===== config.mk =====
export PLATFORM = asap7
export DESIGN_NAME = axis_packet_arbiter
export DESIGN_NICKNAME = d
export VERILOG_FILES = /design/src/rtl/axis_packet_arbiter.sv
export SDC_FILE = /design/constraint.sdc
export NUM_CORES = 1
export LEC_CHECK = 0
export BUFFER_PORTS_ARGS = -buffer_cell BUFx2_ASAP7_75t_R
export CORE_MARGIN = 0.5
export CORE_UTILIZATION = 44
export CORNER = BC
export DETAILED_ROUTE_END_ITERATION = 8
export PLACE_DENSITY = 0.82
export SYNTH_ARGS = -nofsm -noshare
export SYNTH_HDL_FRONTEND = slang
export SYNTH_SLANG_ARGS = --single-unit

===== constraint.sdc =====
# times in ps, capacitances in fF
create_clock -name clk -period 240 [get_ports clk]
set_input_delay 36 -clock clk [delete_from_list [all_inputs] [get_ports clk]]
set_output_delay 36 -clock clk [all_outputs]
set_load 2 [all_outputs]

===== src/rtl/axis_packet_arbiter.sv =====
// Packet-locked round-robin arbiter merging N_SRC AXI-Stream byte sources into one output.
// Optional stall watchdog is compiled in with `define ARB_WATCHDOG_EN.
module axis_packet_arbiter #(
  parameter int N_SRC    = 4,
  parameter int DATA_W   = 8,
  parameter int WDOG_CYC = 16
) (
  input  logic                    clk,
  input  logic                    reset,
  input  logic [N_SRC*DATA_W-1:0] s_data,
  input  logic [N_SRC-1:0]        s_valid,
  input  logic [N_SRC-1:0]        s_last,
  output logic [N_SRC-1:0]        s_ready,
  output logic [DATA_W-1:0]       m_data,
  output logic                    m_valid,
  output logic                    m_last,
  input  logic                    m_ready,
  output logic [2:0]              grant_id,
  output logic                    busy,
  output logic                    wdog_err
);

  localparam int unsigned SW = (N_SRC > 2) ? $clog2(N_SRC) : 1;
  localparam logic [0:0] IDLE = 1'b0;
  localparam logic [0:0] XFER = 1'b1;

  if (N_SRC < 2 || N_SRC > 8 || WDOG_CYC < 1) begin : g_bad_param
    $error("axis_packet_arbiter: illegal parameter value");
  end

  logic [0:0]    state, state_nxt;
  logic [SW-1:0] grant, grant_nxt;
  logic [SW-1:0] last_grant, last_grant_nxt;
  logic          pick_found;
  logic [SW-1:0] pick_idx;
  logic          hs;

`ifdef ARB_WATCHDOG_EN
  localparam int unsigned CW = $clog2(WDOG_CYC + 1);
  logic [CW-1:0] wdog_cnt, wdog_cnt_nxt;
  logic          wdog_q, wdog_nxt;
`endif

  // Round-robin search starting one past the last granted source
  always_comb begin
    int idx;
    pick_found = 1'b0;
    pick_idx   = '0;
    for (int i = 1; i <= N_SRC; i++) begin
      idx = (int'(last_grant) + i) % N_SRC;
      if (!pick_found && s_valid[SW'(idx)]) begin
        pick_found = 1'b1;
        pick_idx   = SW'(idx);
      end
    end
  end

  // Combinational pass-through of the granted source; everything quiet in IDLE
  always_comb begin
    s_ready = '0;
    m_data  = '0;
    m_valid = 1'b0;
    m_last  = 1'b0;
    if (state == XFER) begin
      m_data         = s_data[int'(grant)*DATA_W +: DATA_W];
      m_valid        = s_valid[grant];
      m_last         = s_last[grant];
      s_ready[grant] = m_ready;
    end
  end

  assign hs = m_valid & m_ready;

  always_comb begin
    state_nxt      = state;
    grant_nxt      = grant;
    last_grant_nxt = last_grant;
`ifdef ARB_WATCHDOG_EN
    wdog_cnt_nxt   = wdog_cnt;
    wdog_nxt       = 1'b0;
`endif
    case (state)
      IDLE: begin
`ifdef ARB_WATCHDOG_EN
        wdog_cnt_nxt = '0;
`endif
        if (pick_found) begin
          state_nxt = XFER;
          grant_nxt = pick_idx;
        end
      end
      XFER: begin
        if (hs && m_last) begin
          state_nxt      = IDLE;
          last_grant_nxt = grant;
        end
`ifdef ARB_WATCHDOG_EN
        // Consecutive stalled cycles of the owner; the limit forces a release
        if (s_valid[grant]) begin
          wdog_cnt_nxt = '0;
        end else if (wdog_cnt == CW'(WDOG_CYC - 1)) begin
          state_nxt      = IDLE;
          last_grant_nxt = grant;
          wdog_nxt       = 1'b1;
          wdog_cnt_nxt   = '0;
        end else begin
          wdog_cnt_nxt = wdog_cnt + CW'(1);
        end
`endif
      end
      default: state_nxt = IDLE;
    endcase
  end

  always_ff @(posedge clk or posedge reset) begin
    if (reset) begin
      state      <= IDLE;
      grant      <= '0;
      last_grant <= SW'(N_SRC - 1);
`ifdef ARB_WATCHDOG_EN
      wdog_cnt   <= '0;
      wdog_q     <= 1'b0;
`endif
    end else begin
      state      <= state_nxt;
      grant      <= grant_nxt;
      last_grant <= last_grant_nxt;
`ifdef ARB_WATCHDOG_EN
      wdog_cnt   <= wdog_cnt_nxt;
      wdog_q     <= wdog_nxt;
`endif
    end
  end

  assign grant_id = 3'(grant);
  assign busy     = (state == XFER);
`ifdef ARB_WATCHDOG_EN
  assign wdog_err = wdog_q;
`else
  assign wdog_err = 1'b0;
`endif

endmodule


; ---- Word-level counts from Yosys, hierarchy flattened
; Cells that the tools add are included.
[word_totals]
word_cells = 60
output_inout_bits = 19
regBits = 5
[op_classes]
n_addsub = 4
shift = 1
reduce_logical = 10
n_bitwise = 3
order_cmp = 6
mux = 33
[ops]
columns = cell, count
row1 = indexed part select 32 x 6 -> 8 bit, 1
row2 = two-way mux 1 bit, 19
row3 = "< comparator 2 x 4 -> 1 bit, second input constant", 4
row4 = binary-select mux 1 bit (select 2 bit), 6
row5 = two-way mux 2 bit, 4
row6 = two-way mux 8 bit, 1
row7 = logical AND 1 bit, 5
row8 = "adder 2 x 1 -> 2 bit, second input constant", 2
row9 = "adder 2 bit, second input constant", 2
row10 = bitwise AND 4 bit, 1
row11 = two-way mux 4 bit, 1
row12 = AND reduction 2 bit, 2
row13 = logical NOT 1 bit, 3
row14 = "< comparator 2 x 3 -> 1 bit, second input constant", 1
row15 = demux 1 bit (select 2 bit), 1
row16 = "greater-or-equal comparator 2 x 1 -> 1 bit, second input constant", 1
row17 = one-hot mux 1 bit (2 select lines), 1
row18 = bitwise AND 1 bit, 1
row19 = inverter 1 bit, 1

; ---- Depth between registers and ports, before layout
; Gate-level depths: netlist of the first run.
[depth]
word_depth = 16
depth_mapped = 6

; ---- Worst setup path after synthesis of the first run
; Ideal clock, no wire load.
[synth_path]
kind = register to output
start = register grant[0]
end = output port m_data[1]
t_arrival_ps = 152.6
setup_slack_ps = 51.4
required_ps = 204.0
stages_incl_launch_ff = 7
path_buffers = 3
path_cell_list = DFFASRHQNx1 -> BUFx6f -> BUFx3 -> BUFx2 -> AND2x2 -> AO21x1 -> OA211x2
[synth_between]
elab_chain_cells = 2
[synth_rtl]
columns = element, line_no
row1 = "start, declared", 32  ; logic [SW-1:0] grant, grant_nxt;
row2 = "start signal, assigned", 126  ; grant <= grant_nxt;
row3 = indexed part select 32 x 6 -> 8 bit, 65  ; m_data = s_data[int'(grant)*DATA_W +: DATA_W];
row4 = two-way mux 8 bit, 64  ; if (state == XFER) begin
row5 = "end, declared", 14  ; output logic [DATA_W-1:0] m_data,
; No other way between the ends.

; ---- Final worst setup path of the first run
[layout_path]
start = register grant[0]
end = output port m_data[7]
; The elaborated chain is that of the path after synthesis.

==> results of run 1 <==
==> stage by stage <==
stage / hold slack, ps / cells / cell area (µm²) / worst slack, ps
after CTS: 12.8 / 221 / 17.4 / 4.61
after floorplan: 33.7 / 125 / 12.0 / 51.4
after global placement: 45.0 / 216 / 17.0 / 31.6
final: 12.8 / 221 / 17.4 / 2.53
after detailed placement: 44.9 / 216 / 17.0 / 30.3
after global routing: 12.7 / 221 / 17.4 / 0.732
==> worst min-delay path by stage <==
stage	from	endpoint	slack, ps	cells past startpoint
after global routing	reset	busy	13	2
after detailed placement	reset	grant[0]	45	2
after global placement	reset	grant[0]	45	2
final	reset	busy	13	2
after CTS	reset	grant[0]	13	2
after floorplan	reset	busy	34	1
==> cell usage after synthesis, drive strengths merged <==
cell / count / share of area (%)
OR3: 3 / 2.6
OAI21: 1 / 0.99
OA211: 13 / 13
OR5: 2 / 2.0
OR2: 9 / 6.7
NAND2: 9 / 6.7
OA21: 6 / 5.2
DFFASRHQN: 5 / 16
AND2: 19 / 14
INV: 16 / 5.9
TIELO: 1 / 0.37
AO32: 1 / 0.99
BUF: 10 / 6.9
AND3: 3 / 2.2
OR4: 1 / 0.86
AO21: 19 / 14
AO221: 1 / 1.2
TIEHI: 1 / 0.37
==> logic make-up (layout without fill, tap and decap cells) <==
kind of cell | count (synthesis) | after routing
AND/OR/NAND/NOR | 46 | 46
AO/OA/AOI/OAI | 41 | 41
buffers and inverters | 26 | 84
flip-flops | 5 | 5
other | 2 | 7
==> routing by layer <==
| metal | global-route usage (%) | vias up | wire length (µm) |
|---|---|---|---|
| M7 | 0 | - | 0 |
| M6 | 0 | 0 | 0 |
| M5 | 3.74 | 0 | 14 |
| M4 | 7.03 | 31 | 40 |
| M3 | 20.8 | 99 | 147 |
| M2 | 19.0 | 656 | 93 |
| M1 | - | 522 | - |
==> timing repair <==
action,in CTS,in global routing
endpoints found under the setup margin,1,6
resized for setup,0,1
setup buffers,1,0
==> area by class of cell <==
class	count	area, µm²	area share (%)
sequential	5	1.90	10.9
inverter	16	0.700	4.03
tap	38	1.11	6.38
clock buffer	4	0.292	1.68
multi-input combinational	87	8.31	47.8
timing repair buffer	64	4.77	27.4
tie	7	0.306	1.76
==> power by group through the flow <==
stage               Combinational, µW  Clock (µW)  Sequential, µW
floorplan                         381           0            71.1
CTS                               488        36.2            72.4
finish                            487        35.8            73.0
detailed placement                476           0            77.8
global placement                  471           0            78.0
global route                      506        37.4            73.9
==> state kept, by name (all words and copies together), names as in the netlist <==
name        cells
busy            1
grant           2
last_grant      2
==> flow_summary_export.csv, run 1 <==
group,metric,value,unit
floorplanning,num_rows,19,
cells_and_area,fill_cells,182,
critical_path,max_stage_delay,45,ps
flow_run,cap_violations,0,
timing,period_share,98.9,%
clock_tree,tritoncts,"done",
clock_tree,cts_root_buffer,"BUFx2",
clock_tree,hold_buffers,0,
synth,synth_comb_area_leader,"compound AO/OA/AOI/OAI gates",
place,dp_hpwl,250,µm
cells_and_area,nNetsFinal,227,
min_path,hold_class,"input port to asynchronous set/reset pin",
critical_path,worstSetupEndpoint,"m_data[7]",
clock_tree,clock_path_buffers,2,
critical_path,r2r_slack,36,ps
power_and_ir_drop,p_comb_share,81.8,%
power_and_ir_drop,leakage,0.0105,µW
timing,hold_viol,0,
global_route,grt_pass1_vias,1278,
timing,rsz0062_at_grt,"no",
critical_path,cp_num_cells,6,
cells_and_area,syn_to_final_growth,47.2,%
floorplanning,die_x,6.18,µm
routing,num_vias,1308,
critical_path,worstRegToRegCells,6,
critical_path,rr_endpoint,"last_grant[0]",
power_and_ir_drop,netSwitchingPower,246,µW
timing,fin_skew,1.02,ps
clock_tree,path_clk_slew,9,ps
routing,avgViaCountPerCell,5.92,
synth,ys_seq_area_share,16.0,%
place,numPortBuffers,59,
routing,wire_per_inst,1.34,µm
routing,drt_iter0_drc,10,
critical_path,cp.required,204,ps
global_route,grt_pass1_wl,486,µm
global_route,globalRouteOverflowTotal,0,
synth,netlist_area,11.8,µm²
synth,netlist_instances,120,
clock_tree,clk_latency,27,ps
critical_path,crit_path_end_kind,"primary output",
cells_and_area,layout_commonest_cell,"BUFx2",
critical_path,cp-start-kind,"flop",
cells_and_area,final_util,66.0,%
floorplanning,start_util,44.9,%
global_route,grt_max_degree,28,
power_and_ir_drop,swShare,41.2,%
power_and_ir_drop,seqPwrFrac,12.2,%
clock_tree,htreeDepth,1,
synth,synth_fa_ha_area_share,0,%
timing,fmax,4210,MHz
routing,first_pass_iters,3,
timing,setup_violations,0,
power_and_ir_drop,p_clk_share,6.0,%
synth,syn_avg_cell_area,0.0984,µm²
power_and_ir_drop,p_per_area,34300,nW/µm²
synth,ys_warn_count,1,
critical_path,cpMaxStageDelayCell,"DFFASRHQNx1",
timing,worst_pin_slew,78.3,ps
synth,synth_xor_xnor_area_share,0,%
critical_path,worstPathMaxFanout,27,
cells_and_area,antenna_cells,0,
critical_path,cp-startpoint,"grant[0]",
global_route,gr-usage-all-layers,10.3,%
routing,drt_wl_total,296,µm
critical_path,path_class,"flop to primary output",
synth,ys_ff_latch,5,
power_and_ir_drop,p_int,350,µW
place,gp_congestion,0.551,
synth,synth-compound-area-share,35.3,%
floorplanning,coreArea,26.3,µm²
timing,setup-tns-final,0,ps
status,status,"completed",
floorplanning,io_pins,62,
critical_path,r2r-start,"grant[0]",
critical_path,worstPathCellList,"BUFx4f, AND2x2, AO21x1, OR2x2, OA211x2, BUFx2",
floorplanning,die_y,6.18,µm
floorplanning,die_area,38.2,µm²
clock_tree,clock-sinks,5,
clock_tree,cts_buffers,3,
power_and_ir_drop,ir_drop,12200,µV
timing,drv_slew,0,
power_and_ir_drop,power,596,µW
routing,final_antenna_net_count,0,
synth,synth_simple_gate_area_share,35.1,%
critical_path,path_delay_family,"flip-flops",
critical_path,critPathBufInv,2,
timing,post-route-min-period,237,ps
cells_and_area,drive_gt1_share,63.4,%
timing,maxSlewHeadroom,75.5,%
cells_and_area,layout_common_cells,"63 x BUFx2, 19 x AND2x2, 19 x AO21x1",
critical_path,crit_arrival,201,ps
routing,drcViolationCount,0,
synth,ys_types,21,
No activity file was read; power rests on OpenSTA's default activity.
==> run 2, diff against run 1 <==
CTS_BUF_LIST = BUFx4_ASAP7_75t_R BUFx8_ASAP7_75t_R BUFx16f_ASAP7_75t_R   (was not set)
==> run 2 against run 1 <==
Net effect:
- design area increased by 1.4%
- die area unchanged
- register-to-register slack improved by 6 ps
- critical path depth unchanged
- fmax decreased by 0.41%
- flip-flop and latch count unchanged
- worst hold slack got worse by 6.4 ps
- non-clock buffer count increased by 1
- routed wire length unchanged
- total power increased by 4.3%
- combinational power increased by 2%
- critical endpoint unchanged
- largest power group unchanged
- highest routed layer unchanged
==> flow_summary_export.csv, run 2 (same netlist as run 1, synthesis figures left out) <==
group,metric,value,unit
routing,wire_per_inst,1.33,µm
cells_and_area,ff_latch_area,1.90,µm²
power_and_ir_drop,ir_drop,12400,µV
critical_path,cp.required,204,ps
critical_path,crit_path_end_kind,"primary output",
clock_tree,hold_buffers,0,
routing,drt_iter0_drc,10,
timing,setup-tns-final,0,ps
timing,maxSlewHeadroom,82.9,%
place,gp_congestion,0.551,
critical_path,max_stage_delay,46,ps
critical_path,r2r_slack,42,ps
min_path,hold_class,"input port to asynchronous set/reset pin",
routing,final_antenna_net_count,0,
clock_tree,cts_root_buffer,"BUFx4",
place,dp_hpwl,250,µm
floorplanning,die_y,6.18,µm
cells_and_area,layout_commonest_cell,"BUFx2",
timing,setup_violations,0,
floorplanning,start_util,44.9,%
place,place_ws,30.3,ps
global_route,globalRouteOverflowTotal,0,
floorplanning,die_x,6.18,µm
routing,avgViaCountPerCell,5.83,
timing,drv_slew,0,
critical_path,crit_arrival,202,ps
floorplanning,die_area,38.2,µm²
cells_and_area,layout_common_cells,"59 x BUFx2, 19 x AND2x2, 19 x AO21x1",
cells_and_area,fill_cells,179,
clock_tree,tritoncts,"done",
status,status,"completed",
cells_and_area,syn_to_final_growth,49.3,%
routing,first_pass_iters,2,
clock_tree,cts_buffers,3,
timing,worst_pin_slew,54.9,ps
cells_and_area,antenna_cells,0,
clock_tree,clock_path_buffers,2,
timing,period_share,99.4,%
critical_path,worstSetupEndpoint,"m_data[7]",
critical_path,cp-startpoint,"grant[0]",
timing,worst_slack,1.54,ps
clock_tree,path_clk_slew,8,ps
routing,drcViolationCount,0,
timing,fin_skew,0.560,ps
cells_and_area,fin_area,17.6,µm²
routing,num_vias,1295,
cells_and_area,nNetsFinal,228,
critical_path,r2r-start,"grant[0]",
floorplanning,io_pins,62,
place,placed_cell_area,17.0,µm²
floorplanning,num_rows,19,
timing,hold_viol,0,
flow_run,cap_violations,0,
global_route,grt_pass1_wl,486,µm
critical_path,worstPathMaxFanout,27,
clock_tree,clock-sinks,5,
power_and_ir_drop,power,622,µW
floorplanning,coreArea,26.3,µm²
critical_path,rr_endpoint,"last_grant[1]",
power_and_ir_drop,leakage,0.0107,µW
cells_and_area,drive_gt1_share,64.1,%
global_route,grt_pass1_vias,1287,
global_route,grt_max_degree,28,
global_route,gr-usage-all-layers,10.3,%
critical_path,path_class,"flop to primary output",
critical_path,cp-start-kind,"flop",
timing,post-route-min-period,238,ps
routing,drt_wl_total,296,µm
critical_path,cpMaxStageDelayCell,"DFFASRHQNx1",
timing,fmax,4190,MHz
power_and_ir_drop,p_per_area,35300,nW/µm²
cells_and_area,multiInputGateArea,8.31,µm²
clock_tree,htreeDepth,1,
clock_tree,clk_latency,34,ps
critical_path,worstRegToRegCells,6,
critical_path,worstPathCellList,"BUFx6f, AND2x2, AO21x1, OR2x2, OA211x2, BUFx2",
place,numPortBuffers,59,
cells_and_area,final_util,67.0,%
run 2: worst max-delay path: cells and delay by family, from the launching register on:
| kind | cells | cell delay [ps] |
|---|---|---|
| buffers and inverters | 2 | 39 |
| AND/OR/NAND/NOR | 2 | 37 |
| AO/OA/AOI/OAI | 2 | 39 |
| flip-flops | 1 | 46 |
run 2: how the worst min path moves through the flow:
| stage | end | slack, ps | cells after the start |
|---|---|---|---|
| after floorplan | busy | 34 | 1 |
| after global placement | grant[0] | 45 | 2 |
| after detailed placement | grant[0] | 45 | 2 |
| after CTS | grant[0] | 7 | 2 |
| after global routing | busy | 7 | 2 |
| final | busy | 6 | 2 |
run 2: layout make-up:
type	instances	area share (%)
clock buffer	4	2.32
inverter	16	4.05
multi-input combinational	87	47.1
sequential	5	10.8
tap	38	6.29
tie	7	1.74
timing repair buffer	65	27.7
run 2: through the flow:
stage                     hold WS, ps  std cells
final                            6.36        222
after floorplan                  33.7        125
after CTS                        6.51        221
after detailed placement         44.9        216
after global placement           45.0        216
after global routing             6.76        222
run 2: power by group:
group | internal (µW) | switching (µW)
clock | 39.3 | 14.0
combinational | 279 | 216
sequential | 55.3 | 18.1
run 2: repair_timing:
action,CTS,global route
setup buffers,1,1
pin swaps,0,0
resized for setup,1,3
setup endpoints to repair,9,9
hold endpoints to repair,0,0
run 2: per-layer routing:
layer	vias up	global-route usage, %	routed length, µm
M1	524	-	-
M5	0	3.86	15
M4	31	7.03	42
M7	-	0	0
M2	634	19.0	93
M6	0	0	0
M3	106	20.8	145
==> run 3, diff against run 2 <==
==> constraint.sdc (replaced) <==
# times in ps, capacitances in fF
create_clock -name clk -period 240 [get_ports clk]
set_input_delay 12 -clock clk [delete_from_list [all_inputs] [get_ports clk]]
set_output_delay 12 -clock clk [all_outputs]
set_load 2 [all_outputs]
==> run 3 against run 2 <==
Net effect:
- sequential power rose by 9.4%
- worst setup slack improved by 21 ps
- utilization fell by 0.33 points
- largest power group unchanged
- clock skew rose by 0.067 ps
- register-to-register slack barely moved
- worst hold slack improved by 0.91 ps
==> flow_summary_export.csv, run 3 (same netlist as run 1, synthesis figures left out) <==
group,metric,value,unit
status,status,"completed",
timing,maxSlewHeadroom,82.7,%
cells_and_area,fin_area,17.5,µm²
clock_tree,path_clk_slew,8,ps
floorplanning,num_rows,19,
cells_and_area,layout_common_cells,"61 x BUFx2, 19 x AND2x2, 19 x AO21x1",
routing,avgViaCountPerCell,5.86,
routing,drt_wl_total,293,µm
critical_path,cp-start-kind,"flop",
critical_path,path_class,"flop to primary output",
critical_path,crit_path_end_kind,"primary output",
timing,setup-tns-final,0,ps
timing,drv_slew,0,
routing,final_antenna_net_count,0,
routing,drcViolationCount,0,
timing,period_share,90.7,%
cells_and_area,drive_gt1_share,64.1,%
place,numPortBuffers,59,
place,placed_cell_area,16.9,µm²
timing,fmax,4590,MHz
global_route,gr-usage-all-layers,9.75,%
cells_and_area,antenna_cells,0,
routing,drt_iter0_drc,29,
timing,hold_viol,0,
min_path,hold_class,"input port to asynchronous set/reset pin",
critical_path,cp.required,228,ps
routing,first_pass_iters,2,
timing,post-route-min-period,218,ps
clock_tree,clk_latency,34,ps
floorplanning,coreArea,26.3,µm²
power_and_ir_drop,p_per_area,34600,nW/µm²
cells_and_area,syn_to_final_growth,48.5,%
cells_and_area,layout_commonest_cell,"BUFx2",
routing,num_vias,1301,
timing,fin_skew,0.627,ps
routing,wl_m4,40,µm
routing,wl_m3,143,µm
clock_tree,cts_root_buffer,"BUFx4",
global_route,grt_pass1_wl,461,µm
power_and_ir_drop,ir_drop,15300,µV
timing,worst_pin_slew,55.5,ps
routing,m2_length,96,µm
place,gp_congestion,0.553,
timing,rsz0062_at_grt,"no",
floorplanning,start_util,44.9,%
clock_tree,cts_buffers,3,
cells_and_area,fill_cells,179,
global_route,grt_pass1_vias,1222,
place,dp_hpwl,238,µm
global_route,globalRouteOverflowTotal,0,
critical_path,worstPathMaxFanout,18,
floorplanning,io_pins,62,
timing,setup_violations,0,
power_and_ir_drop,leakage,0.0106,µW
clock_tree,clock_path_buffers,2,
flow_run,cap_violations,0,
clock_tree,clock-sinks,5,
floorplanning,die_area,38.2,µm²
floorplanning,die_y,6.18,µm
cells_and_area,final_util,66.6,%
critical_path,crit_arrival,206,ps
clock_tree,htreeDepth,1,
global_route,grt_max_degree,21,
floorplanning,die_x,6.18,µm
clock_tree,tritoncts,"done",
timing,hold_slack,7.28,ps
cells_and_area,nNetsFinal,228,
routing,wire_per_inst,1.32,µm
==> run 3: where the power goes <==
group / internal [µW] / switching [µW] / leakage [µW]
logic: 269 / 206 / 0.00967
clock network: 39.3 / 13.1 / 0.000304
registers: 55.3 / 24.9 / 0.000618
==> run 3: repair_timing <==
action / CTS / global route
hold buffers: 2 / 0
hold endpoints to repair: 5 / 0
resized for setup: 1 / 0
setup buffers: 1 / 0
setup endpoints to repair: 8 / 0
==> run 3: through the flow <==
stage	total power, µW	instances	worst slack [ps]
after floorplan	452	125	65.4
after global placement	544	215	23.2
after detailed placement	548	215	20.2
after CTS	608	222	25.3
after global routing	629	222	19.0
final	608	222	22.3
==> run 3: area by class of cell <==
class / instances / area [µm²] / area share, %
sequential: 5 / 1.90 / 10.8
clock buffer: 4 / 0.408 / 2.33
multi-input combinational: 87 / 8.31 / 47.4
tie: 7 / 0.306 / 1.75
tap: 38 / 1.11 / 6.32
timing repair buffer: 65 / 4.80 / 27.3
inverter: 16 / 0.714 / 4.07
==> run 3: final timing paths <==
check                              start            end  slack [ps]  cells after the start
min in group clk              s_valid[0]       grant[1]          17                      4
setup reg to reg                grant[1]  last_grant[0]          43                      5
hold / removal                     reset       grant[1]           7                      4
setup / recovery                grant[0]      m_data[1]          22                      6
hold reg to reg            last_grant[0]  last_grant[0]          56                      2
max in group asynchronous          reset  last_grant[0]         209                      4
==> run 3: worst max-delay path, cell delays in order (launching register included) <==
cell and delay (ps):
DFFASRHQNx1 49, BUFx3 28, AND2x2 21, AO21x1 15, OR2x2 15, OA211x2 25, BUFx2 16
==> run 3: routing by layer <==
metal	GRT usage, %	vias to the layer above	share of wire [%]
M1	-	524	-
M2	18.3	644	33
M3	20.1	101	49
M4	6.45	32	14
M5	3.02	0	4.4
M6	0	0	0
M7	0	-	0
